File: config.mk
export PLATFORM = ihp-sg13g2
export DESIGN_NAME = sd_spi_byte_engine
export DESIGN_NICKNAME = d
export VERILOG_FILES = /design/src/rtl/sd_spi_byte_engine_pkg.sv /design/src/rtl/sd_spi_edge_detect.sv /design/src/rtl/sd_spi_byte_engine.sv
export SDC_FILE = /design/constraint.sdc
export NUM_CORES = 1
export LEC_CHECK = 0
export ABC_CLOCK_PERIOD_IN_PS = 1200
export BUFFER_PORTS_ARGS = -buffer_cell sg13g2_buf_2
export CORE_MARGIN = 25
export CORE_UTILIZATION = 50
export DETAILED_ROUTE_END_ITERATION = 6
export PLACE_DENSITY_LB_ADDON = 0.25
export SYNTH_ARGS = -nofsm -noshare
export SYNTH_HDL_FRONTEND = slang
export SYNTH_SLANG_ARGS = --single-unit
export TNS_END_PERCENT = 30
File: constraint.sdc
create_clock -name i_clk -period 1.2 [get_ports i_clk]
set_clock_uncertainty 0.1 [all_clocks]
set_input_delay 0.18 -clock i_clk [delete_from_list [all_inputs] [get_ports i_clk]]
set_output_delay 0.18 -clock i_clk [all_outputs]
set_load 0.01 [all_outputs]
File: src/rtl/sd_spi_byte_engine_pkg.sv
// Shared definitions for the SD-card SPI byte engine.
//   spi_state_e : engine state encoding (IDLE=0, SYNC=1, SHIFT=2)
//   MosiIdle    : level driven on MOSI whenever no bit is being presented
package sd_spi_byte_engine_pkg;

  typedef enum logic [1:0] {
    StIdle  = 2'd0,
    StSync  = 2'd1,
    StShift = 2'd2
  } spi_state_e;

  localparam logic MosiIdle = 1'b1;

endpackage

File: src/rtl/sd_spi_edge_detect.sv
// Rise/fall strobe generator for the divided SPI clock.
//   i_clk   : system clock
//   i_rst_n : synchronous active-low reset
//   i_sclk  : divided SPI clock level, already in the i_clk domain
//   o_rise  : single-cycle strobe, i_sclk went 0->1
//   o_fall  : single-cycle strobe, i_sclk went 1->0
module sd_spi_edge_detect (
  input  logic i_clk,
  input  logic i_rst_n,
  input  logic i_sclk,
  output logic o_rise,
  output logic o_fall
);

  logic sclk_q;

  always_ff @(posedge i_clk) begin
    if (!i_rst_n) begin
      sclk_q <= 1'b0;
    end else begin
      sclk_q <= i_sclk;
    end
  end

  assign o_rise = i_sclk & ~sclk_q;
  assign o_fall = ~i_sclk & sclk_q;

endmodule

File: src/rtl/sd_spi_byte_engine.sv
// SPI mode-0 byte shifter for the SD-card path. Gates the divided clock to the
// card only while a byte is in flight, sends one byte MSB-first on MOSI and
// captures one byte from MISO.
//   i_clk, i_rst_n : system clock, synchronous active-low reset
//   i_sclk         : divided SPI clock level (i_clk domain)
//   i_start        : one-cycle transfer request, i_tx_byte sampled with it
//   i_cs_en        : 1 selects the card
//   i_miso         : card data out
//   o_sclk, o_mosi, o_cs_n : card pins (all registered)
//   o_busy, o_done, o_rx_byte : transfer status and received byte
// Optional feature macro: SD_SPI_BURST_EN (accept a start in the o_done cycle
// and continue straight into the next byte without an idle gap).
module sd_spi_byte_engine
  import sd_spi_byte_engine_pkg::*;
(
  input  logic       i_clk,
  input  logic       i_rst_n,
  input  logic       i_sclk,
  input  logic       i_start,
  input  logic [7:0] i_tx_byte,
  input  logic       i_cs_en,
  input  logic       i_miso,
  output logic       o_sclk,
  output logic       o_mosi,
  output logic       o_cs_n,
  output logic       o_busy,
  output logic       o_done,
  output logic [7:0] o_rx_byte
);

  spi_state_e state_q, state_d;
  logic [7:0] tx_q, tx_d;
  logic [7:0] rx_q, rx_d;
  logic [3:0] cnt_q, cnt_d;  // bit 3 is the wrap flag: set after the 8th rise
  logic       sclk_q, sclk_d;
  logic       mosi_q, mosi_d;
  logic       cs_n_q, cs_n_d;
  logic       busy_q, busy_d;
  logic       done_q, done_d;
  logic [7:0] rx_byte_q, rx_byte_d;
  logic       rise, fall;
  logic       start_ok;

  sd_spi_edge_detect u_edge (
    .i_clk  (i_clk),
    .i_rst_n(i_rst_n),
    .i_sclk (i_sclk),
    .o_rise (rise),
    .o_fall (fall)
  );

`ifdef SD_SPI_BURST_EN
  assign start_ok = i_start;
`else
  // The o_done cycle is held as an idle gap between bytes.
  assign start_ok = i_start & ~done_q;
`endif

  always_comb begin
    state_d   = state_q;
    tx_d      = tx_q;
    rx_d      = rx_q;
    cnt_d     = cnt_q;
    sclk_d    = sclk_q;
    mosi_d    = mosi_q;
    busy_d    = busy_q;
    done_d    = 1'b0;
    rx_byte_d = rx_byte_q;
    cs_n_d    = ~i_cs_en;

    unique case (state_q)
      StIdle: begin
        // busy stays high through the o_done cycle and drops after it
        busy_d = 1'b0;
        sclk_d = 1'b0;
        if (start_ok) begin
          busy_d  = 1'b1;
          tx_d    = i_tx_byte;
          state_d = StSync;
`ifdef SD_SPI_BURST_EN
          if (done_q) begin
            // The completing fall edge doubles as the sync edge for this byte.
            mosi_d  = i_tx_byte[7];
            tx_d    = {i_tx_byte[6:0], 1'b0};
            cnt_d   = 4'd0;
            state_d = StShift;
          end
`endif
        end
      end
      StSync: begin
        // Presenting bit 7 on a fall gives a half period of setup before the first rise.
        if (fall) begin
          mosi_d  = tx_q[7];
          tx_d    = {tx_q[6:0], 1'b0};
          cnt_d   = 4'd0;
          state_d = StShift;
        end
      end
      StShift: begin
        if (rise) begin
          sclk_d = 1'b1;
          rx_d   = {rx_q[6:0], i_miso};
          cnt_d  = cnt_q + 4'd1;
        end else if (fall) begin
          sclk_d = 1'b0;
          if (!cnt_q[3]) begin
            mosi_d = tx_q[7];
            tx_d   = {tx_q[6:0], 1'b0};
          end else begin
            mosi_d    = MosiIdle;
            rx_byte_d = rx_q;
            done_d    = 1'b1;
            state_d   = StIdle;
          end
        end
      end
      default: begin
        state_d = StIdle;
      end
    endcase
  end

  always_ff @(posedge i_clk) begin
    if (!i_rst_n) begin
      state_q   <= StIdle;
      tx_q      <= 8'h00;
      rx_q      <= 8'h00;
      cnt_q     <= 4'd0;
      sclk_q    <= 1'b0;
      mosi_q    <= MosiIdle;
      cs_n_q    <= 1'b1;
      busy_q    <= 1'b0;
      done_q    <= 1'b0;
      rx_byte_q <= 8'h00;
    end else begin
      state_q   <= state_d;
      tx_q      <= tx_d;
      rx_q      <= rx_d;
      cnt_q     <= cnt_d;
      sclk_q    <= sclk_d;
      mosi_q    <= mosi_d;
      cs_n_q    <= cs_n_d;
      busy_q    <= busy_d;
      done_q    <= done_d;
      rx_byte_q <= rx_byte_d;
    end
  end

  assign o_sclk    = sclk_q;
  assign o_mosi    = mosi_q;
  assign o_cs_n    = cs_n_q;
  assign o_busy    = busy_q;
  assign o_done    = done_q;
  assign o_rx_byte = rx_byte_q;

endmodule

; Word level (Yosys, flattened, before mapping)
; Cells that the tools add are included.
[totals]
out_inout_bits = 13
ramBits = 0
rom_bits = 0
n_memories = 0
latch_bits = 0
ff_bits = 36
word_cells = 70
[classes]
magnitude_cmp = 0
add_sub_neg = 1
n_reduce_logical = 12
shifts = 0
n_bitwise = 11
n_eq_ne = 10
div_mod_pow = 0
n_mul = 0
muxes = 25
[op_table]
columns = cell, count
row1 = $mux 8, 5
row2 = $pmux 8 s3, 1
row3 = $ne 2x2->1 const B, 7
row4 = $mux 2, 5
row5 = $mux 1, 8
row6 = $mux 4, 2
row7 = $not 1->1, 8
row8 = $pmux 4 s2, 1
row9 = $reduce_and 4->1, 2
row10 = $pmux 2 s3, 1
row11 = $reduce_and 6->1, 1
row12 = $reduce_and 5->1, 1
row13 = $add 4x1->4 const B, 1
row14 = $pmux 1 s2, 2
row15 = $reduce_and 2->1, 2
row16 = $reduce_bool 2->1, 2
row17 = $reduce_or 4->1, 1
row18 = $and 1x1->1, 3
row19 = $ne 3x3->1 const B, 1
row20 = $reduce_and 3->1, 1
row21 = $reduce_bool 3->1, 1
row22 = $eq 2x1->1 const B, 1
row23 = $eq 2x2->1 const B, 1
row24 = $logic_not 2->1, 1

; Depth between registers and ports, before layout
; Gate-level depths: netlist (run 1).
[depth]
depth_word = 5
depth_mapped = 8
ltp_nobuf = 4

; Modules after synthesis
; From an unflattened synthesis (run 1), not the netlist that was laid out.
[hier_totals]
cells_unflattened = 192
area_unflattened_um2 = 3305.8
[by_module_without_submodules]
columns = mod, area_per_inst_um2, cells_per_inst, n_inst
row1 = sd_spi_byte_engine, 3215.1, 187, 1
row2 = sd_spi_edge_detect, 90.7, 5, 1

; Worst setup path before layout (run 1)
; OpenSTA, ideal clock, no wires.
[synth_timing]
kind = register to register
start = register state_q[1]
end = register tx_q[1]
t_required_ps = 971
setup_time_ps = 129
slack_ps = 59
t_arrival_ps = 912
stages_incl_launch_ff = 8
path_cell_list = dfrbpq_1 > nor2b_2 > buf_8 > nand3_1 > buf_2 > buf_4 > a221oi_1 > nor3_2
[synth_between]
elab_chain_len = 3
elab_cells_between_ends = 11
[synth_rtl]
columns = element, line
row1 = start: declaration, sd_spi_byte_engine.sv:31  ; spi_state_e state_q, state_d;
row2 = start signal: assignment, sd_spi_byte_engine.sv:126  ; state_q <= StIdle;
row3 = start signal: assignment, sd_spi_byte_engine.sv:137  ; state_q <= state_d;
row4 = $eq 2x2->1 (tied with other cells), sd_spi_byte_engine.sv:71  ; unique case (state_q)
row5 = $ne 2x2->1 (no line) / $reduce_bool 3->1 (equally long branches), n/a
row6 = $reduce_and 6->1 (no line), n/a
row7 = end signal: assignment, sd_spi_byte_engine.sv:138  ; tx_q <= tx_d;
row8 = end: declaration, sd_spi_byte_engine.sv:32  ; logic [7:0] tx_q, tx_d;
; Parallel ways exist; a longest one is shown, timed or not.
; A chain may end at the register's enable or synchronous reset.

; Worst setup path after layout (run 1)
; Same ends and word-level chain as after synthesis.

==> summary.txt, run 1 <==
Synth
  – Synthesis Warnings: 1
  – Synth cell types: 29
  – Syn Std Cell Area: 3300 µm²
  – Area contributors post-synth: dfrbpq_1, a21oi_1, nor3_2
  – Most used DFF post-synth: dfrbpq_1
  – Top cell type's share of synthesized area: 53.4%
  – Number of synthesized register bits: 36
  – Seq/Total Area, Yosys: 53.4%
  – Avg Inst Size Synth: 17.5 µm²
  – Most area-hungry cell type in the Yosys netlist: dfrbpq_1
  – Post-Synthesis Cells: 189

Pwr
  – Cell-internal power: 2.02 mW
  – Power Density: 587 nW/µm²
  – Leakage power: 161 nW
  – Clock power frac: 23.0%
  – Sw frac: 15.7%
  – Worst IR Drop VDD: 3.97 mV
  – Reg power frac: 69.8%
  – Comb pwr share: 7.2%
  – Total Power: 2.39 mW
  – Psw: 0.374 mW

Worst hold path
  – Worst hold path type: input port to flop
  – Hold wc startpoint: i_sclk
  – Hold path cells: 2
  – WHS Endpoint: u_edge.sclk_q

Clock tree
  – Clock-pin slew on the worst setup and hold paths: 0.04 ns
  – TritonCTS clock tree: built
  – Total CTS buffers: 9
  – Root Driver: buf_4
  – CTS sink cnt: 36
  – H-tree depth: 3
  – Clock latency on the worst-skew pair: 0.22 ns
  – Clk buf depth: 2

Timing
  – Final WS setup: 0.0683 ns
  – Max Fclk: 884 MHz
  – Setup_tns: 0 ns
  – Minimum clock period: 1.13 ns
  – RSZ-0062 raised after global routing: true
  – Slew Limit Fails: 0
  – Rel. slew slack: 89.7%
  – Final Hold Vio Count: 0
  – Hold slack final: 0.0352 ns
  – Setup violations, final: 0
  – Slew @ Worst Pin: 0.259 ns
  – Final worst-path cycle share: 94.3%
  – Max-fanout violation count: 0

Placed design
  – RePlAce Congestion: 0.485
  – # port buffers: 26
  – Post-Place Worst Slack: 0.0576 ns
  – Placed cell count: 263
  – Placed cell areas: 3880 µm²
  – HPWL after DPL: 4060 µm

Floorplan
  – Die height: 131 µm
  – Die X: 131 µm
  – Core Rows: 21
  – Initial cell density of the core: 51.6%
  – Core area: 6400 µm²
  – I/O pin count: 27
  – DIE AREA: 17200 µm²
  – Well Taps: 0

Global routing
  – Antenna violations before repair: 0
  – GR Overflow Total: 0
  – Vias in the first global route: 1523
  – GRT Overall Usage: 4.43%
  – Largest net degree at the start of global routing: 9
  – First-pass GRT wire length: 8540 µm

Final layout
  – Share of cells above drive strength 1: 23.2%
  – Antenna fix cells: 0
  – Fin area: 4080 µm²
  – Final Instance Count excl. Fillers: 280
  – Area grow syn2layout: 23.4%
  – Post-layout util: 63.7%
  – NumNets Final: 292

Drt
  – Detailed Routing Iterations Pass 1: 4
  – Drt via density: 5.21
  – # DRC: 0
  – Via Count: 1460
  – Final ANT Viol Nets: 0
  – Drt initial violations: 112
  – Post-DR wirelength/cell: 18.9 µm
  – Total Wirelength: 5290 µm

Critical path
  – CP Capture Type: flop
  – Reg2reg path depth: 6
  – Arrival time worst endpoint: 1.13 ns
  – Worst reg2reg path endpoint: tx_q[1]
  – R2r startpoint: state_q[1]
  – R2R setup slack: 0.07 ns
  – Critical Path RT: 1.20 ns
  – Worst Path Max Fanout: 7
  – Startpoint Class: flop
  – Crit Path Class: flop to flop

Flow run
  – Max Cap Viol: 0

Status
  – Status: finished clean
-- worst max-delay path, cell delays in order (launching register included) --
cell	delay, ns
dfrbpq_1	0.22
buf_1	0.11
nor2_1	0.09
a22oi_1	0.10
buf_1	0.14
a221oi_1	0.20
nor3_2	0.06
-- state kept, by name (all words and copies together) (netlist names) --
signal and cells:
cnt_q 4, o_busy 1, o_cs_n 1, o_done 1, o_mosi 1, o_rx_byte 8
o_sclk 1, rx_q 8, state_q 2, tx_q 8, u_edge.sclk_q 1
-- layout by cell type, fill, tap and decap left out, drive strengths merged, types with 2 or more instances in the layout --
| cell type | netlist | routed |
|---|---|---|
| dfrbpq | 36 | 36 |
| and3 | 8 | 8 |
| nand4 | 2 | 2 |
| nor2 | 8 | 8 |
| inv | 12 | 16 |
| nor3 | 8 | 8 |
| nand2 | 23 | 23 |
| and2 | 4 | 4 |
| a21oi | 25 | 25 |
| tiehi | 1 | 36 |
| nand3 | 12 | 12 |
| xnor2 | 2 | 2 |
| buf | 12 | 63 |
| a221oi | 7 | 7 |
| a22oi | 3 | 3 |
| nand2b | 9 | 9 |
| nor2b | 7 | 7 |
| o21ai | 6 | 6 |
-- worst max path at each step --
| stage | end | cells after the start | from | slack (ns) |
|---|---|---|---|---|
| after floorplan | tx_q[1] | 7 | state_q[1] | 0.06 |
| after global placement | rx_q[1] | 5 | i_sclk | 0.07 |
| after detailed placement | tx_q[7] | 6 | state_q[1] | 0.06 |
| after CTS | tx_q[7] | 6 | state_q[1] | 0.05 |
| after global routing | tx_q[4] | 6 | state_q[1] | -0.03 |
| final | tx_q[1] | 6 | state_q[1] | 0.07 |
-- per-layer routing --
| metal | vias up | wire [µm] | GRT usage, % |
|---|---|---|---|
| Metal5 | - | 0 | 0 |
| Metal4 | 0 | 127 | 0 |
| Metal3 | 20 | 2150 | 6.73 |
| Metal2 | 616 | 3010 | 11.5 |
| Metal1 | 824 | - | - |
-- kinds of logic (layout without fill, tap and decap cells) --
group | count (synthesis) | after routing | synth area share [%]
DFF | 36 | 36 | 53.4
and+or+nand+nor | 85 | 85 | 26.2
xor gates and xnor gates | 2 | 2 | 0.879
AOI/OAI and AO/OA | 41 | 41 | 12.6
other | 1 | 36 | 0.220
buffers and inverters | 24 | 80 | 6.70
-- synth_stat cells (all sizes together) (4+ instances only) --
| cell | number |
|---|---|
| a221oi | 7 |
| inv | 12 |
| buf | 12 |
| and3 | 8 |
| nor2 | 8 |
| nand2b | 9 |
| o21ai | 6 |
| dfrbpq | 36 |
| nor3 | 8 |
| nand3 | 12 |
| nand2 | 23 |
| and2 | 4 |
| nor2b | 7 |
| a21oi | 25 |
-- power groups by stage --
stage,clock network [mW],logic [mW],registers [mW]
2_1_floorplan,0,0.127,1.68
3_3_place_gp,0,0.165,1.69
3_5_place_dp,0,0.166,1.69
4_1_cts,0.575,0.168,1.67
5_1_grt,0.620,0.194,1.67
6_report,0.550,0.173,1.67
-- timing repair --
action	4_1_cts	5_1_grt
hold buffers	1	0
gates resized for setup	0	4
setup buffers	0	3
setup endpoints to repair	0	16
hold endpoints to repair	1	0
-- final cells by class --
class | count | area, µm²
timing repair buffer | 55 | 523
sequential | 36 | 1760
fill | 351 | 2330
clock buffer | 9 | 131
inverter | 12 | 65.3
clock inverter | 4 | 21.8
tie | 36 | 261
multi-input combinational | 128 | 1310
(Power assumes the default switching activity.)
==> inputs of run 2 (changes only) <==
--- a/config.mk
+++ b/config.mk
@@ -9,8 +9,10 @@
 export BUFFER_PORTS_ARGS = -buffer_cell sg13g2_buf_2
 export CORE_MARGIN = 25
 export CORE_UTILIZATION = 50
+export CTS_CLUSTER_SIZE = 4
 export DETAILED_ROUTE_END_ITERATION = 6
-export PLACE_DENSITY_LB_ADDON = 0.25
+export PLACE_DENSITY = 0.75
+export SETUP_SLACK_MARGIN = 0.1
 export SYNTH_ARGS = -nofsm -noshare
 export SYNTH_HDL_FRONTEND = slang
 export SYNTH_SLANG_ARGS = --single-unit
==> run 2 against run 1 <==
Via count grew 1.8%. First-iteration DRC count fell by 17%. Final cell count rose by 1.4%. Total power is 0.74% higher. Combinational power about the same. Register-to-register slack better by 0.07 ns. Die area unchanged. Critical path type unchanged. Critical endpoint is now tx_q[4]. Highest routed layer unchanged.
==> summary.txt, run 2 (synthesis results as in run 1) <==
Timing
  – Max Fclk: 942 MHz
  – Slew @ Worst Pin: 0.220 ns
  – RSZ-0062 raised after global routing: true
  – Slew Limit Fails: 0
  – Final worst-path cycle share: 88.5%
  – Hold slack final: 0.0303 ns
  – Final Hold Vio Count: 0
  – Setup_tns: 0 ns
  – Final WS setup: 0.138 ns
  – Setup violations, final: 0
  – Rel. slew slack: 91.2%
  – Minimum clock period: 1.06 ns
  – Max-fanout violation count: 0

Floorplan
  – Well Taps: 0
  – I/O pin count: 27
  – Die X: 131 µm
  – Die height: 131 µm
  – Initial cell density of the core: 51.6%
  – Core area: 6400 µm²
  – Core Rows: 21
  – DIE AREA: 17200 µm²

Drt
  – Metal4 WL: 228 µm
  – Detailed Routing Iterations Pass 1: 4
  – Drt via density: 5.23
  – Total Wirelength: 5620 µm
  – Drt initial violations: 93
  – Via Count: 1486
  – # DRC: 0
  – Metal2 wire length: 3190 µm
  – Final ANT Viol Nets: 0
  – Metal3 routed WL: 2200 µm
  – Post-DR wirelength/cell: 19.8 µm

Critical path
  – CP Capture Type: flop
  – Critical Path RT: 1.20 ns
  – Worst path slowest cell: dfrbpq_2
  – Crit Path Class: flop to flop
  – Critical path's top delay family: simple AND/OR/NAND/NOR gates
  – Worst-path cell chain: nor2b_2, a22oi_1, buf_2, buf_1, and3_1, nor3_2
  – Worst Path Max Fanout: 8
  – Bufs and invs on worst path: 2
  – R2R setup slack: 0.14 ns
  – Crit path largest cell delay: 0.24 ns
  – Arrival time worst endpoint: 1.06 ns
  – Startpoint Class: flop

Pwr
  – Reg power frac: 69.4%
  – Clock power frac: 23.3%
  – Total Power: 2.41 mW
  – Worst IR Drop VDD: 5.83 mV
  – Sw frac: 16.1%
  – Leakage power: 160 nW
  – Psw: 0.387 mW
  – Cell-internal power: 2.02 mW
  – Power Density: 591 nW/µm²
  – Comb pwr share: 7.3%

Clock tree
  – Clk buf depth: 2
  – H-tree depth: 3
  – Total CTS buffers: 9
  – Root Driver: buf_4
  – Clock latency on the worst-skew pair: 0.22 ns
  – TritonCTS clock tree: built
  – Clock-pin slew on the worst setup and hold paths: 0.04 ns
  – CTS sink cnt: 36

Final layout
  – Fin area: 4080 µm²
  – Commonest non-fill, non-tap cell in the layout: tiehi
  – Antenna fix cells: 0
  – Area grow syn2layout: 23.5%
  – Share of cells above drive strength 1: 25.0%
  – NumNets Final: 296
  – Post-layout util: 63.7%
  – Final Instance Count excl. Fillers: 284
  – Most frequent cells in the layout: tiehi, buf_2, dfrbpq_1

Placed design
  – Post-Place Worst Slack: 0.0357 ns
  – Placed cell count: 264
  – RePlAce Congestion: 0.473
  – # port buffers: 26
  – Placed cell areas: 3840 µm²
  – HPWL after DPL: 4190 µm

Global routing
  – Antenna violations before repair: 0
  – Largest net degree at the start of global routing: 9
  – Vias in the first global route: 1476
  – GRT Overall Usage: 4.68%
  – First-pass GRT wire length: 8960 µm
  – GR Overflow Total: 0

Flow run
  – Max Cap Viol: 0

Worst hold path
  – Worst hold path type: input port to flop

Status
  – Status: finished clean
==> run 2: cell count changes in the layout (fill, tap and decap cells not counted) <==
cell      change
buf_8         -3
buf_2         +3
inv_1         -1
dfrbpq_1      -4
dfrbpq_2      +4
buf_1         +3
inv_2         +1
buf_4         +1
==> run 2: path summary, 6_finish.rpt <==
kind / from / to / cells after the start
min reg2reg: tx_q[0] / tx_q[0] / 2
min: i_miso / rx_q[0] / 3
max: state_q[0] / tx_q[4] / 6
max reg2reg: state_q[0] / tx_q[4] / 6
==> run 2: cell type report <==
| cell class | instances | area [µm²] |
|---|---|---|
| fill | 351 | 2320 |
| sequential | 36 | 1770 |
| multi-input combinational | 128 | 1310 |
| timing repair buffer | 59 | 515 |
| tie | 36 | 261 |
| clock buffer | 9 | 131 |
| inverter | 12 | 67.1 |
| clock inverter | 4 | 21.8 |
==> run 2: worst register-to-register path, stage delays in order (launching register included) <==
cell	delay [ns]
dfrbpq_2	0.24
nor2b_2	0.14
a22oi_1	0.09
buf_2	0.13
buf_1	0.08
and3_1	0.09
nor3_2	0.07
==> run 2: what timing repair did <==
item	4_1_cts	5_1_grt
setup buffers	0	6
hold buffers	1	0
pin swaps	3	4
cloned	0	0
endpoints found under the setup margin	23	24
gates resized for setup	4	5
hold endpoints to repair	1	0
==> run 2: per-layer routing <==
layer,global-route usage (%),part of all wire [%],up-vias
Metal3,6.75,39,32
Metal2,12.7,57,624
Metal4,0,4.1,0
Metal1,-,-,830
Metal5,0,0,-
==> run 2: power by group through the flow <==
stage / Combinational, mW / Sequential, mW / Clock, mW
6_report: 0.176 / 1.67 / 0.561
5_1_grt: 0.198 / 1.67 / 0.639
4_1_cts: 0.170 / 1.67 / 0.585
3_5_place_dp: 0.167 / 1.69 / 0
3_3_place_gp: 0.165 / 1.69 / 0
2_1_floorplan: 0.127 / 1.68 / 0
==> inputs of run 3 (changes only) <==
--- a/config.mk
+++ b/config.mk
@@ -7,6 +7,7 @@
 export LEC_CHECK = 0
 export ABC_CLOCK_PERIOD_IN_PS = 1200
 export BUFFER_PORTS_ARGS = -buffer_cell sg13g2_buf_2
+export CORE_ASPECT_RATIO = 0.75
 export CORE_MARGIN = 25
 export CORE_UTILIZATION = 50
 export CTS_CLUSTER_SIZE = 4
==> run 3 against run 2 <==
First-iteration DRC count decreased by 8.6%. Non-clock buffer count rose by 4. Count of clock-buffer cells in the layout is the same. Via count grew 4.4%. Global-route usage increased by 0.26 points. Register-to-register slack got worse by 0.06 ns. Flip-flop and latch count unchanged. Clock power barely moved. Combinational power rose by 8%. Worst hold slack better by 0.0041 ns. Design area increased by 3.5%. Critical endpoint is now tx_q[5]. Total power is 0.41% higher.
==> summary.txt, run 3 (synthesis results as in run 1) <==
Drt
  – Post-DR wirelength/cell: 19.7 µm
  – Drt via density: 5.39
  – Drt initial violations: 85
  – Detailed Routing Iterations Pass 1: 4
  – Metal4 WL: 143 µm
  – Via Count: 1552
  – Metal3 routed WL: 2410 µm
  – # DRC: 0
  – Metal2 wire length: 3130 µm
  – Total Wirelength: 5680 µm
  – Final ANT Viol Nets: 0

Floorplan
  – Core area: 6340 µm²
  – Well Taps: 0
  – Die height: 120 µm
  – Core Rows: 18
  – Die X: 144 µm
  – DIE AREA: 17300 µm²
  – Initial cell density of the core: 52.1%
  – I/O pin count: 27

Flow run
  – Max Cap Viol: 0

Timing
  – Max Fclk: 894 MHz
  – RSZ-0062 raised after global routing: true
  – Final worst-path cycle share: 93.2%
  – Slew @ Worst Pin: 0.173 ns
  – Setup_tns: 0 ns
  – Max-fanout violation count: 0
  – Setup violations, final: 0
  – Minimum clock period: 1.12 ns
  – Rel. slew slack: 93.1%
  – Final Hold Vio Count: 0
  – Slew Limit Fails: 0

Critical path
  – Worst Path Max Fanout: 8
  – Startpoint Class: flop
  – R2R setup slack: 0.08 ns
  – Critical Path RT: 1.20 ns
  – Worst reg2reg path endpoint: tx_q[5]
  – CP Capture Type: flop
  – End point of the critical path: tx_q[5]
  – Crit Path Class: flop to flop
  – R2r startpoint: state_q[1]
  – Crit path launch: state_q[1]
  – Reg2reg path depth: 5
  – Arrival time worst endpoint: 1.12 ns

Final layout
  – Share of cells above drive strength 1: 26.4%
  – Most frequent cells in the layout: tiehi, buf_2, dfrbpq_1
  – NumNets Final: 300
  – Fin area: 4220 µm²
  – Antenna fix cells: 0
  – Fillers: 335
  – Area grow syn2layout: 27.8%
  – Post-layout util: 66.6%

Clock tree
  – Clock-pin slew on the worst setup and hold paths: 0.04 ns
  – Clock latency on the worst-skew pair: 0.22 ns
  – Clk buf depth: 2
  – H-tree depth: 3
  – Total CTS buffers: 9
  – Root Driver: buf_4
  – TritonCTS clock tree: built
  – CTS sink cnt: 36

Global routing
  – GRT Overall Usage: 4.94%
  – Metal4 GRT Util: 0%
  – Largest net degree at the start of global routing: 9
  – GR Overflow Total: 0
  – Vias in the first global route: 1619
  – Metal3 usage: 7.63%
  – Global routing's busiest layer: Metal2
  – Antenna violations before repair: 0
  – Metal2 layer usage reported by global route: 12.7%
  – First-pass GRT wire length: 9400 µm

Worst hold path
  – Worst hold path type: input port to flop

Placed design
  – HPWL after DPL: 4240 µm
  – RePlAce Congestion: 0.457
  – # port buffers: 26
  – Placed cell areas: 3870 µm²

Pwr
  – Worst IR Drop VDD: 7.04 mV
  – Power Density: 573 nW/µm²
  – Leakage power: 152 nW

Status
  – Status: finished clean
## run 3: cell types whose count changed in the layout (fill, tap and decap cells not counted)
cell	previous run	this run
buf_16	0	2
buf_4	11	9
a21oi_1	25	21
a21oi_2	0	4
buf_1	21	22
inv_2	1	0
inv_1	15	16
buf_8	0	2
dfrbpq_2	4	3
dfrbpq_1	32	33
buf_2	35	36
## run 3: report_power, final
part / switching (mW) / internal (mW)
Sequential: 0.0112 / 1.66
Clock: 0.274 / 0.284
Combinational: 0.105 / 0.0845
## run 3: per-layer routing
layer   vias up  part of all wire [%]
Metal5        -                     0
Metal3       29                    42
Metal4        0                   2.5
Metal1      837                     -
Metal2      686                    55
## run 3: critical path, stage by stage (launching register included)
cell,delay (ns)
dfrbpq_2,0.22
nor2b_2,0.13
nand3_1,0.13
buf_2,0.15
a221oi_1,0.20
nor3_2,0.07
## run 3: how the worst min path moves through the flow
stage                     cells after the start  slack, ns  startpoint       endpoint
after detailed placement                      2       0.19     rx_q[7]   o_rx_byte[7]
after floorplan                               1       0.14     i_rst_n         o_cs_n
after global placement                        2       0.19     rx_q[7]   o_rx_byte[7]
after CTS                                     2       0.02      i_sclk  u_edge.sclk_q
after global routing                          2       0.02      i_sclk  u_edge.sclk_q
final                                         2       0.03      i_sclk  u_edge.sclk_q
## run 3: area by class of cell
type | count | area (µm²) | area share, %
repair buffers | 63 | 640 | 15.2
inverters | 12 | 65.3 | 1.55
multi-input cells | 128 | 1330 | 31.6
clock buffers | 9 | 131 | 3.10
flip-flops and latches | 36 | 1770 | 41.9
clock inverters | 4 | 21.8 | 0.516
tie cells | 36 | 261 | 6.19
## run 3: what timing repair did
| action | 4_1_cts | 5_1_grt |
|---|---|---|
| endpoints found under the hold margin | 1 | 0 |
| resized for setup | 6 | 14 |
| setup endpoints to repair | 13 | 24 |
| hold buffers | 1 | 0 |
| setup buffers | 7 | 1 |
| cloned | 0 | 0 |
| pin swaps | 2 | 14 |
## run 3: metrics by stage
stage | worst slack, ns | total power, mW | hold WS (ns) | cells
final | 0.0817 | 2.42 | 0.0345 | 288
after global routing | -0.00916 | 2.52 | 0.0185 | 288
after global placement | 0.0730 | 1.85 | 0.191 | 266
after floorplan | 0.103 | 1.81 | 0.144 | 224
after CTS | 0.0944 | 2.43 | 0.0245 | 287
after detailed placement | 0.0463 | 1.86 | 0.193 | 266
